$ cat src/rtl/mux_pkg.sv
// mux_pkg: shared types and helpers for the handshaked N:1 mux family.
package mux_pkg;

    typedef enum logic {
        MUX_EMPTY = 1'b0,
        MUX_FULL  = 1'b1
    } mux_state_e;

    // Index width that never collapses to zero bits.
    function automatic int sel_width(input int n);
        return (n <= 2) ? 1 : $clog2(n);
    endfunction

endpackage

$ cat src/rtl/mux_nto1_rr_reg_rr_arbiter.sv
// rr_arbiter: one-hot grant plus binary index over a request vector.
// Round-robin from ptr when MUX_NTO1_RR_EN is defined, else fixed priority.
module rr_arbiter
    import mux_pkg::*;
#(
    parameter int NUM_CH = 4,
    parameter int SEL_W  = sel_width(NUM_CH)
) (
    input  logic [NUM_CH-1:0] req,
    input  logic [SEL_W-1:0]  ptr,
    input  logic              enable,
    output logic [NUM_CH-1:0] grant,
    output logic [SEL_W-1:0]  idx
);

    int   c;
    logic found;

`ifndef MUX_NTO1_RR_EN
    logic unused_ptr;
    assign unused_ptr = ^ptr;
`endif

    always_comb begin
        grant = '0;
        idx   = '0;
        found = 1'b0;
        c     = 0;
        for (int k = 0; k < NUM_CH; k++) begin
`ifdef MUX_NTO1_RR_EN
            // ptr < NUM_CH, so one subtraction wraps the search
            c = int'(ptr) + k;
            if (c >= NUM_CH) c = c - NUM_CH;
`else
            c = k;
`endif
            if (enable && !found && req[c]) begin
                found    = 1'b1;
                grant[c] = 1'b1;
                idx      = c[SEL_W-1:0];
            end
        end
    end

endmodule

$ cat src/rtl/mux_nto1_rr_reg.sv
// mux_nto1_rr_reg: N:1 handshaked mux, internal arbiter, one-entry output reg.
// Define MUX_NTO1_RR_EN for round-robin; otherwise fixed priority (ch0 highest).
module mux_nto1_rr_reg
    import mux_pkg::*;
#(
    parameter  int NUM_CH = 4,
    parameter  int DATA_W = 8,
    localparam int SEL_W  = sel_width(NUM_CH)
) (
    input  logic                     clk_in,
    input  logic                     rst_n_in,
    input  logic [NUM_CH*DATA_W-1:0] d_in,
    input  logic [NUM_CH-1:0]        valid_in,
    output logic [NUM_CH-1:0]        ready_out,
    output logic [DATA_W-1:0]        y_out,
    output logic [SEL_W-1:0]         sel_out,
    output logic                     valid_out,
    input  logic                     ready_in
);

    mux_state_e        state_q, state_d;
    logic              accept;
    logic              transfer;
    logic [NUM_CH-1:0] grant;
    logic [SEL_W-1:0]  idx;
    logic [SEL_W-1:0]  ptr;
    logic [DATA_W-1:0] y_q;
    logic [SEL_W-1:0]  sel_q;

    // Reset term keeps every ready_out low while reset is held
    assign accept = rst_n_in & ((state_q == MUX_EMPTY) | ready_in);

    rr_arbiter #(
        .NUM_CH (NUM_CH),
        .SEL_W  (SEL_W)
    ) u_arb (
        .req    (valid_in),
        .ptr    (ptr),
        .enable (accept),
        .grant  (grant),
        .idx    (idx)
    );

    assign ready_out = grant & {NUM_CH{accept}};
    assign transfer  = |(valid_in & ready_out);

    always_comb begin
        state_d = state_q;
        unique case (state_q)
            MUX_EMPTY: if (transfer) state_d = MUX_FULL;
            MUX_FULL:  if (ready_in && !transfer) state_d = MUX_EMPTY;
            default:   state_d = MUX_EMPTY;
        endcase
    end

    always_ff @(posedge clk_in or negedge rst_n_in) begin
        if (!rst_n_in) begin
            state_q <= MUX_EMPTY;
            y_q     <= '0;
            sel_q   <= '0;
        end else begin
            state_q <= state_d;
            if (transfer) begin
                y_q   <= d_in[idx*DATA_W +: DATA_W];
                sel_q <= idx;
            end
        end
    end

`ifdef MUX_NTO1_RR_EN
    logic [SEL_W-1:0] ptr_q;

    always_ff @(posedge clk_in or negedge rst_n_in) begin
        if (!rst_n_in) begin
            ptr_q <= '0;
        end else if (transfer) begin
            ptr_q <= (idx == SEL_W'(NUM_CH - 1)) ? '0 : idx + SEL_W'(1);
        end
    end

    assign ptr = ptr_q;
`else
    assign ptr = '0;
`endif

    assign y_out     = y_q;
    assign sel_out   = sel_q;
    assign valid_out = (state_q == MUX_FULL);

endmodule
$ cat config.mk
export PLATFORM = ihp-sg13g2
export DESIGN_NAME = mux_nto1_rr_reg
export DESIGN_NICKNAME = d
export VERILOG_FILES = /design/src/rtl/mux_pkg.sv /design/src/rtl/mux_nto1_rr_reg_rr_arbiter.sv /design/src/rtl/mux_nto1_rr_reg.sv
export SDC_FILE = /design/constraint.sdc
export NUM_CORES = 1
export LEC_CHECK = 0
export BUFFER_PORTS_ARGS = -buffer_cell sg13g2_buf_2
export CORE_AREA = 20 20 83 86
export CTS_CLUSTER_SIZE = 8
export DETAILED_ROUTE_END_ITERATION = 10
export DIE_AREA = 0 0 103 106
export PLACE_DENSITY = 0.68
export SLEW_MARGIN = 20
export SYNTH_ARGS = -nofsm -noshare
export SYNTH_HDL_FRONTEND = slang
export SYNTH_SLANG_ARGS = --single-unit
$ cat constraint.sdc
create_clock -name clk_in -period 1.02 [get_ports clk_in]
set_clock_uncertainty 0.05 [all_clocks]
set_input_delay 0.204 -clock clk_in [delete_from_list [all_inputs] [get_ports clk_in]]
set_output_delay 0.204 -clock clk_in [all_outputs]
set_load 0.02 [all_outputs]
==> impl_summary.md, run 1 <==
Outcome
The run finished with clean final reports.

Final layout
The repair_antennas step left the layout with diodes totalling 0. For this run, the number of standard cells in the final layout without fillers is about 190. Counting the fill cells in the layout gives 219. Cells with a size suffix above 1 make up between 30% and 40% of the layout.

The layout overhead on the synthesized area is 55.7%. The number of nets in the layout is 231.

Synth
The number of nets in the synthesized netlist is ~140. After synthesis, the largest area contributor takes up 36.5% of total cell area. After synthesis the netlist holds a flip-flop and latch count of 11.

The most common flop cell mapped by yosys is dfrbpq_1. In the post-synthesis netlist, the cell with the most instances is inv_1. By area the synthesized netlist is led by dfrbpq_1 37%, mux2_1 9.8%, inv_1 9.6%, nand2b_1 7.4%, a221oi_1 6.9%.

In the synthesized netlist, the cells that appear most often are 26 x inv_1, 12 x nand2b_1, 11 x dfrbpq_1, 8 x mux2_1, 7 x a221oi_1. The biggest area contributor in the post-synthesis netlist is dfrbpq_1. The mean instance size in the synthesized netlist is 14.3 sq um. The number of different library cells in the post-synthesis netlist is 23. The netlist area before placement is 1480 sq um. The share of the yosys chip area belonging to registers is 36.5%.

The synthesis warning total is 1. The number of instances in the synthesized netlist is 103.

Drt
In the routed design, unresolved DRC markers number 0. For this block, the routed nets add up to 4.34 mm of wire. The average wire per cell in the routed design is 22.7 um. Once detail routing completed, the nets flagged for antenna violations numbered 0. The via total after detailed routing is 945. The ratio of routed vias to standard cells is around 4.9. The number of iterations in the first detailed-routing pass is 4. The starting DRC count in detailed routing is 52.

CTS
The root buffer cell chosen for the clock tree is buf_2. The later pin in the worst-skew pair is clocked with a latency of 170 ps. For this design, the CTS-stage hold fixing added 0 buffers. In this run the deepest clock path goes through 2 buffers.

TritonCTS built the clock tree. In this run the number of H-tree levels came out at 1. The post-CTS clock slew at the launch and capture registers of the worst setup and hold paths is 70 ps. The total CTS buffers is 3. The CTS sink count is 11.

Worst setup path
The worst setup path is captured at an output port. For the worst setup path, the data required time is 770 ps. At the worst endpoint, the arrival time is between 700 and 800 ps. Along the worst path, the maximum fanout reaches 4. The worst setup path is of the flop to output port kind. The critical path launch point type is a flop.

Die
The number of standard-cell rows in the floorplan is 16. The effective utilization at floorplan is 39.1%. The horizontal die dimension is about 100 um.

For this design the top-level I/O count stands at 54. The floorplan step set the die height to 106 um. The design received a total of 0 well taps at floorplan.

The die covers 10900 sq um. The region available for standard cell placement spans around 3800 sq um.

STA
Setup repair after global routing could not meet its margin everywhere. The number of pins with negative max-slew slack in the final report is 0. Headroom to the max-slew limit came out at 90.8%. For this run, the top clock speed supported by timing is about 0.98 GHz. The slew at the pin closest to its max-slew limit is 231 ps.

The final-report hold violation count is 0. The final critical path takes up between 90% and 100% of the cycle. The final setup TNS is 0 ps.

The number of max-fanout violations in the final report is 0. The final setup violation count is 0. The final critical-path required period is approximately 1000 ps.

Power and ir drop
VDD sags by at most 6.53 mV. The clock network is responsible for 13.9% of the overall power. Sequential cells burn ~57% of the power.

In this run switching power makes up 24.2% of total power. Cell internal power was estimated by the tool at between 0.8 and 0.9 mW. The relative contribution of combinational cells to total power is 28.8%. For this design the ratio of total power to cell area is approximately 500 nW/um^2.

In this run the power spent charging and discharging nets is 0.282 mW. In this run the static leakage power is 107 nW.

Place
The routability-driven placement congestion ratio is 0.549. The number of buffers added on ports is 53. Once detailed placement completed, the half-perimeter wirelength came to ~3.6 mm. Once placement completed, the tool counted placed cells totaling 180.

Global routing
The total overflow left after global routing is 0. The first-pass GRT wire length is 6.48 mm. The via count of the first global-routing pass is between 1000 and 1500.

Across every metal layer, demand over resource in global routing totals 5.38%. The largest net degree at the start of global routing is 9. The initial antenna violation count came to 0.

Flow run
The tool flagged a number of max-cap violations equal to 0.

Min path
The tightest min-delay check is of the input pin to asynchronous set/reset pin type.
==> logic make-up (layout without fill, tap and decap cells) <==
group	count (synthesis)	in the layout	share of synthesized area, %
simple gates	29	29	21.0
compound gates	25	25	19.3
mux	8	8	9.84
buf+inv	30	118	13.3
flops	11	11	36.5
==> worst max-delay path, stage by stage, from the launching register on <==
cell      delay (ps)
dfrbpq_2         210
nand2b_2          50
and2_2           120
and2_2           120
buf_8             80
==> final timing paths <==
check | startpoint | endpoint | slack [ps] | cells past startpoint
max reg2reg | valid_out$_DFF_PN0_ | y_out[6]$_DFFE_PN0P_ | 10 | 5
min | rst_n_in | sel_out[1]$_DFFE_PN0P_ | 230 | 2
min in group clk_in | d_in[31] | y_out[7]$_DFFE_PN0P_ | 230 | 4
max | valid_out$_DFF_PN0_ | ready_out[0] | 1 | 4
min reg2reg | y_out[0]$_DFFE_PN0P_ | y_out[0]$_DFFE_PN0P_ | 260 | 2
max in group asynchronous | rst_n_in | y_out[2]$_DFFE_PN0P_ | 390 | 3
==> power groups by stage <==
stage	registers [mW]	clock network [mW]	logic, mW
after floorplan	0.716	0	0.123
after global placement	0.680	0	0.311
after detailed placement	0.681	0	0.319
after CTS	0.672	0.162	0.333
after global routing	0.676	0.182	0.365
final	0.671	0.162	0.336
==> placed cells by master (no fill, tap or decap) <==
cell      count
or4_1         1
mux2_1        8
and2_1        4
nand2b_1     12
nand3_1       1
nor4_2        4
nand2b_2      1
dfrbpq_2      1
nand3b_1      1
buf_8         4
nor2b_2       1
dfrbpq_1     10
a21oi_1       5
buf_1        25
a22oi_1       3
nand2_2       1
nor2_1        1
inv_1        27
a221oi_1      7
o21ai_1       6
a21o_1        4
buf_2        61
and2_2        2
buf_4         1
==> state kept, by name, summed over array words and instances, names as in the netlist <==
| register | count |
|---|---|
| sel_out | 2 |
| valid_out | 1 |
| y_out | 8 |
==> cell type report <==
cell class / instances / area [sq um] / share of cell area, %
timing repair buffer: 88 / 816 / 35.5
multi-input combinational: 62 / 766 / 33.3
sequential: 11 / 541 / 23.5
inverter: 26 / 142 / 6.16
clock buffer: 3 / 27.2 / 1.18
clock inverter: 1 / 5.44 / 0.237
==> per-stage QoR <==
| step | hold slack [ps] | util [%] | power, mW | worst slack, ps | instance area [sq um] |
|---|---|---|---|---|---|
| 2_1_floorplan | 251 | - | 0.839 | -22.6 | 1500 |
| 3_3_place_gp | 237 | 56.6 | 0.992 | -114 | 2140 |
| 3_5_place_dp | 241 | 56.6 | 1.00 | -146 | 2140 |
| 4_1_cts | 227 | 60.0 | 1.17 | -0.946 | 2260 |
| 5_1_grt | 225 | 60.9 | 1.22 | -58.0 | 2300 |
| 6_report | 227 | 60.9 | 1.17 | 1.28 | 2300 |
==> routing by layer <==
metal	wire, um	global-route usage, %	part of all wire [%]	up-vias
Metal1	-	-	-	530
Metal2	2650	15.5	61	409
Metal3	1660	7.27	38	6
Metal4	24	0	0.55	0
Metal5	0	0	0	-
==> what timing repair did <==
action                     in CTS  in global routing
pin swaps                       5                  2
setup endpoints to repair       9                 13
setup buffers                   5                  2
gates resized for setup         5                  4
(Power assumes the default switching activity.)
==> run 2: changes to the inputs <==
--- a/config.mk
+++ b/config.mk
@@ -5,12 +5,14 @@
 export SDC_FILE = /design/constraint.sdc
 export NUM_CORES = 1
 export LEC_CHECK = 0
+export ABC_AREA = 1
 export BUFFER_PORTS_ARGS = -buffer_cell sg13g2_buf_2
 export CORE_AREA = 20 20 83 86
 export CTS_CLUSTER_SIZE = 8
 export DETAILED_ROUTE_END_ITERATION = 10
 export DIE_AREA = 0 0 103 106
-export PLACE_DENSITY = 0.68
+export PLACE_DENSITY = 0.7
+export RECOVER_POWER = 25
 export SLEW_MARGIN = 20
 export SYNTH_ARGS = -nofsm -noshare
 export SYNTH_HDL_FRONTEND = slang
==> run 2 against run 1 <==
The run now ends with negative setup slack unresolved. Area after synthesis increased by 5.0%. Global-route usage up 0.57 points. Non-clock buffer count is 3 lower. Total power is 8.4% higher. Clock power decreased by 7%. Sequential share of layout area down 0.63 points. Largest cell class is now multi-input combinational cells.
==> impl_summary.md, run 2 <==
Outcome
The run finished, with violations left. The final reports fail on negative setup slack.

Worst setup path
The most prevalent standard cell on the critical path is nand2_2. STA puts the critical path data required time at 1020 ps. The highest cell delay on the worst timing path is roughly 210 ps. Walking the worst path, the cells encountered are nand2_2, nand2_2, nor3_2, nand3_1, buf_1, nand2_2, buf_8, nand2b_1, nand3_1, nand2_2, nand2_2, nand2_1. The kind of capture point of the worst setup path is a flop. The worst setup path is launched from a flop. The data arrival time of the worst path is 1130 ps. In this run the critical register-to-register path is launched from valid_out$_DFF_PN0_. The critical-path cell with the highest stage delay is dfrbpq_2. The maximum fanout encountered on the critical timing path is 8.

Tracing the worst setup path back leads to its startpoint at valid_out$_DFF_PN0_. The critical path class is flop to flop.

Place
Before CTS, the worst setup slack after placement is -248 ps. Including well taps, the total number of placed cells is between 200 and 250. The HPWL after detailed placement is about 3.9 mm. The number of buffers added on ports is 53.

The routability-driven placement congestion ratio is between 0.5 and 0.6.

Synth
The synthesized design spends more area on one cell type than any other, namely dfrbpq_1. After synthesis, the largest area contributor takes up 34.8% of total cell area. The number of different library cells in the post-synthesis netlist is 17.

Sorting the synthesized cells by area gives the leading types as dfrbpq_1 35%, nand2_1 14%, nand3_1 12%, nand2b_1 11%, inv_1 7.0%. In the synthesized netlist, the cells that appear most often are 30 x nand2_1, 21 x nand3_1, 20 x inv_1, 19 x nand2b_1, 11 x dfrbpq_1. In this run the cell area of the synthesized design comes to 1550 sq um. For this run, the number of Yosys warnings is 1.

Dividing the synthesized area by the synthesized cell count gives 12.1 sq um. The number of instances in the synthesized netlist is around 130. The synthesis-stage register bit count is 11. Counting every net in the synthesized netlist gives 167. For this run, the register share of the synthesized area comes to a little over a third. The most frequent cell after synthesis is nand2_1. The most common flop cell mapped by yosys is dfrbpq_1.

Die
From left edge to right edge, the die measures roughly 100 um. The initial utilization of the core area, before any placement, comes to 41.1%. 54 I/O pins were placed. The floorplan step set the die height to 106 um. The tap cell instance count is 0. The standard cell core area is 3770 sq um.

The floorplan step defined a die boundary enclosing between 10000 and 15000 sq um. The number of standard-cell rows in the floorplan is 16.

Drt
In this run, the number of DRC markers left after iteration 0 of detailed routing was 46. The overall routed net length is 4.48 mm. The ratio of routed vias to standard cells is roughly 4.9. The pre-antenna-repair detailed-routing pass consisted of 4 iterations.

The via total after detailed routing is approximately 1000. In the routed design, unresolved DRC markers number 0. The number of routed nets with antenna violations is 0. The average wire per cell in the routed design is 21.0 um.

STA
The slew at the pin closest to its max-slew limit is 240 ps. The worst setup margin is -108 ps. The relative slew slack is 90.4%. The number of pins with negative max-slew slack in the final report came to 0. The routed design could run at a clock period as short as 1130 ps. The highest clock rate is a little under 0.9 GHz. The final worst-path cycle share is 111%.

Setup repair after global routing could not meet its margin everywhere. Setup violations remaining at the end of the flow were counted as 12. The final-report hold violation count is 0. The number of max-fanout violations in the final report is 0.

Final layout
For this run, the post-layout net count is 253. In the final layout, the share of cells above drive strength 1 is 40.8%. Leaving out fill and tap cells, the most frequent cell in the layout is buf_2.

The register with the most flip-flops in the layout has 8 of them. Compared with the post-synthesis result, the final layout area differs by 52.3%. The number of antenna diodes is 0. Fill cells in the final layout number around 230.

The top cell types in the final layout, fill and taps aside, are 63 x buf_2, 26 x nand2_1, 21 x nand3_1. Once layout is complete, the cells apart from fillers number 213.

CTS
Buffers inserted during clock tree synthesis total 3. CTS built an H-tree with a depth of 1. The clock drives 11 sinks. The clock latency at the later pin of the worst-skew pair is approximately 160 ps. TritonCTS built the clock tree. The root cell of the clock tree is buf_2. Clock-pin slew was measured on the worst setup and hold paths at ~70 ps.

The clock passes through at most 2 buffers. The number of hold buffers added after CTS was 0.

Min path
The worst hold path belongs to the class flop to flop. In this run the most critical hold path is launched from y_out[2]$_DFFE_PN0P_.

Global routing
The total global routing overflow is 0. The initial antenna violation count came to 0. The first global-routing pass estimated 7.24 mm of wire. The largest net degree at the start of global routing is 9. The via count of the first global-routing pass came to about 1200. Global routing consumed, over all layers together, 5.94% of the routing resources.

Power and ir drop
The static power due to leakage is 99.3 nW. Across the VDD grid, the largest voltage drop is 9.94 mV. In this run the power density over the cells is 537 nW/um^2. After layout, the design draws a total of 1.27 mW.

Flow run
The count of max-cap constraint violations is 0.
-- run 2: logic make-up (layout without fill, tap and decap cells) --
family	Yosys count	count (layout)	synth area share [%]
AOI/OAI and AO/OA	9	9	7.85
buffers and inverters	25	110	11.1
DFF	11	11	34.8
and+or+nand+nor	83	83	46.3
-- run 2: metrics by stage --
step	cell area (sq um)	TNS [ps]	utilization, %	hold WS, ps
3_3_place_gp	2190	-2320	58.0	235
6_report	2360	-1040	62.5	248
3_5_place_dp	2190	-2560	58.0	236
4_1_cts	2260	-1380	60.0	253
5_1_grt	2360	-2680	62.5	256
2_1_floorplan	1560	-1230	-	251
-- run 2: path summary, 6_finish.rpt --
kind / endpoint / slack [ps] / cells past startpoint
max: y_out[5]$_DFFE_PN0P_ / -110 / 12
min: y_out[2]$_DFFE_PN0P_ / 250 / 2
max reg2reg: y_out[5]$_DFFE_PN0P_ / -110 / 12
min reg2reg: y_out[2]$_DFFE_PN0P_ / 250 / 2
max in group asynchronous: y_out[2]$_DFFE_PN0P_ / 310 / 3
min in group asynchronous: sel_out[1]$_DFFE_PN0P_ / 290 / 2
-- run 2: routing by layer --
layer	routed length, um	up-vias	track usage [%]	part of all wire [%]
Metal5	0	-	0	0
Metal4	59	0	0	1.3
Metal3	2100	10	9.12	47
Metal2	2320	456	15.6	52
Metal1	-	583	-	-
-- run 2: cell type report --
class / instances / area, sq um / area share [%]
Multi-Input combinational cell: 92 / 869 / 36.8
Timing Repair Buffer: 85 / 789 / 33.4
Sequential cell: 11 / 541 / 22.9
Inverter: 21 / 129 / 5.46
Clock buffer: 3 / 27.2 / 1.15
Clock inverter: 1 / 5.44 / 0.231
-- run 2: what timing repair did --
item,CTS,global route
pin swaps,8,3
endpoints found under the setup margin,13,15
gates resized for setup,3,15
setup buffers,4,4
-- run 2: critical path, delay by kind of cell, from the launching register on --
kind                   cells  cell delay, ps
DFF                        1             210
and+or+nand+nor           10             570
buffers and inverters      2             190
-- run 2: power breakdown --
group	internal [mW]	switching, mW
sequential	0.692	0.0313
clock	0.0617	0.0890
combinational	0.192	0.201
==> run 3: changes to the inputs <==
--- a/config.mk
+++ b/config.mk
@@ -7,12 +7,13 @@
 export LEC_CHECK = 0
 export ABC_AREA = 1
 export BUFFER_PORTS_ARGS = -buffer_cell sg13g2_buf_2
-export CORE_AREA = 20 20 83 86
+export CORE_AREA = 30 30 93 96
 export CTS_CLUSTER_SIZE = 8
 export DETAILED_ROUTE_END_ITERATION = 10
-export DIE_AREA = 0 0 103 106
+export DIE_AREA = 0 0 123 126
 export PLACE_DENSITY = 0.7
 export RECOVER_POWER = 25
+export SKIP_LAST_GASP = 1
 export SLEW_MARGIN = 20
 export SYNTH_ARGS = -nofsm -noshare
 export SYNTH_HDL_FRONTEND = slang
==> run 3 against run 2 <==
The run still ends with negative setup slack unresolved. Worst setup slack got worse by 33 ps. Core utilization is 4.5 points lower. First-iteration DRC count is 39% higher. Cell count decreased by 1.4%. Design area down 1.4%. Routed wire length increased by 12%. Hold slack better by 3.5 ps. Largest power group unchanged.
==> impl_summary.md, run 3 (synthesis results as in run 2) <==
Outcome
The flow ran to the end, but the final reports show violations. The checks that failed: negative setup slack.

Drt
The ratio of routed vias to standard cells is 5.02. Summing over every cut layer, the via total after detailed routing is 1055. After detailed routing, the total wire length is 5.02 mm. The detailed router finished its first iteration with 64 violations. For this run, design rule violations remaining after detail routing come to 0. The number of iterations in the first detailed-routing pass is 4. Once detail routing completed, the nets flagged for antenna violations numbered 0. After detailed routing, the average wire length per cell comes to around 24 um.

Final layout
The area growth from synthesis to layout is 50.2%. After filler insertion, the fill cell instance count of the layout stands at 258. The register with the most flip-flops in the layout has 8 of them. The sequential cells in the finished layout cover a total of 541 sq um. The number of antenna diodes is 0. At the end of the flow, the number of nets in the layout was 250. Cells fill 58.1% of the core in the end. The commonest non-fill, non-tap cell in the layout is buf_2.

The library cells used most frequently in the layout, excluding fill and tap cells, are 60 x buf_2, 30 x nand2_1, 21 x nand3_1. The number of standard cells in the layout, taps in and fillers out is 210. The area taken by multi-input logic gates is roughly 850 sq um. The ratio of cells with drive above 1 in the final layout is approximately two fifths.

CTS
The total CTS buffers is 3. After clock tree synthesis, the clock-pin slew on the worst setup and hold paths is approximately 60 ps. Counting along the longest clock path gives a buffer depth of 2. The CTS tree is built.

The tree is rooted in a buf_2. The number of H-tree levels is 1. The later pin in the worst-skew pair is clocked with a latency of 160 ps. The CTS sink count is 11. The count of hold-fix buffers inserted at cts is 0.

Worst setup path
The worst register-to-register path has a setup slack of -140 ps. Data on the critical path arrives at its endpoint at 1160 ps. The critical path launch point type is a flop. The most critical setup path has its endpoint at y_out[3]$_DFFE_PN0P_. At the worst endpoint, the required time is 1020 ps. The worst flop-to-flop path startpoint is valid_out$_DFF_PN0_. The endpoint identified for the worst register-to-register timing path is y_out[3]$_DFFE_PN0P_.

The most critical setup path has its startpoint at valid_out$_DFF_PN0_. The worst setup path is captured at a flop. Along the worst path, the maximum fanout reaches 5. The critical path class is flop to flop. The cell count of the worst reg-to-reg path is 11.

STA
The highest clock rate is 0.861 GHz. The slew at the pin closest to its max-slew limit is 225 ps. In the post-route analysis, the smallest setup slack over all paths is -141 ps. The final critical path takes up 114% of the cycle.

The number of max-fanout violations in the final report is 0. The final-report hold violation count came to 0. The final setup violation count is 15.

The final setup TNS is -1340 ps. Setup repair after global routing could not meet its margin everywhere. The number of pins with negative max-slew slack in the final report is 0. Headroom to the max-slew limit came out at 91.0%. The worst path in the final design needs a cycle of 1160 ps, including I/O delays and setup.

Power and ir drop
Dividing total power by cell area gives a power density of 543 nW/um^2. Across the VDD grid, the largest voltage drop is 3.66 mV. The analysis attributes to cell leakage a power of 116 nW.

Die
The tap cell instance count is 0. The standard cell core area is 4010 sq um. The die boundary height is 126 um. The horizontal die dimension is about 120 um. The initial utilization of the core area, before any placement, comes to 38.6%. The boundary pin count is 54. The die area is 15500 sq um. After floorplanning, the core was divided into 17 placement rows.

Flow run
The count of max-cap constraint violations is 0.

Place
The congestion estimate from routability-driven global placement came to 0.577. The placed wire-length estimate is 4.33 mm. The number of buffers added on ports is 53. The cell count after placement is 198.

Min path
The worst hold path startpoint is y_out[5]$_DFFE_PN0P_. The class of the most critical hold timing path is flop to flop.

Global routing
The first global-routing pass estimated approximately 7.5 mm of wire. Summed over all layers, the global routing overflow is 0. The largest net degree at the start of global routing is 9. The total track usage is between 4 and 5%. The initial antenna violation count came to 0. The via count of the first global-routing pass was 1119.
-- run 3: cell types whose count changed in the layout (fill, tap and decap cells not counted) --
cell	delta
nand2_2	-4
a21oi_2	-1
inv_2	+1
a21oi_1	+1
inv_1	-1
buf_1	-1
nor2_1	+1
buf_2	-3
nor2_2	-1
nand2_1	+4
buf_8	+1
-- run 3: area by class of cell --
class / count / share of cell area [%]
Multi-Input combinational cell: 92 / 36.3
Timing Repair Buffer: 82 / 33.4
Sequential cell: 11 / 23.2
Inverter: 21 / 5.61
Clock buffer: 3 / 1.17
Clock inverter: 1 / 0.234
-- run 3: routing by layer --
layer	wire (um)	up-vias	track usage [%]
Metal2	2470	466	9.74
Metal1	-	577	-
Metal4	32	0	0
Metal5	0	-	0
Metal3	2520	12	7.99
-- run 3: what timing repair did --
| item | in CTS | in global routing |
|---|---|---|
| pin swaps | 7 | 4 |
| endpoints found under the setup margin | 14 | 15 |
| resized for setup | 10 | 3 |
| setup buffers | 5 | 4 |
| cloned | 0 | 0 |
-- run 3: worst min-delay path by stage --
stage	endpoint	cells past startpoint
final	y_out[5]$_DFFE_PN0P_	2
after floorplan	sel_out[0]$_DFFE_PN0P_	0
after CTS	y_out[1]$_DFFE_PN0P_	4
after global routing	y_out[1]$_DFFE_PN0P_	4
after detailed placement	y_out[4]$_DFFE_PN0P_	2
after global placement	y_out[0]$_DFFE_PN0P_	2
-- run 3: report_power, final --
part | switching (mW) | internal (mW) | total [mW]
logic | 0.204 | 0.192 | 0.396
clock network | 0.0843 | 0.0616 | 0.146
registers | 0.0292 | 0.693 | 0.722
total | 0.317 | 0.947 | 1.26
-- run 3: stage by stage --
step | total power, mW | instance area (sq um) | hold WS [ps] | setup WS, ps
2_1_floorplan | 0.919 | 1560 | 251 | -161
3_3_place_gp | 1.10 | 2170 | 232 | -178
3_5_place_dp | 1.11 | 2170 | 239 | -232
4_1_cts | 1.27 | 2280 | 257 | -129
5_1_grt | 1.33 | 2330 | 264 | -239
6_report | 1.26 | 2330 | 251 | -141
-- run 3: worst max-delay path, stage by stage, from the launching register on --
cell and delay, ps:
dfrbpq_2 210, nand2_2 40, nand2_2 50, nor3_2 90, nand3_1 110, buf_2 110, buf_2 100, nand3_1 50
nand3_1 100, nand2_1 60, nand2_1 50, nand2_1 30
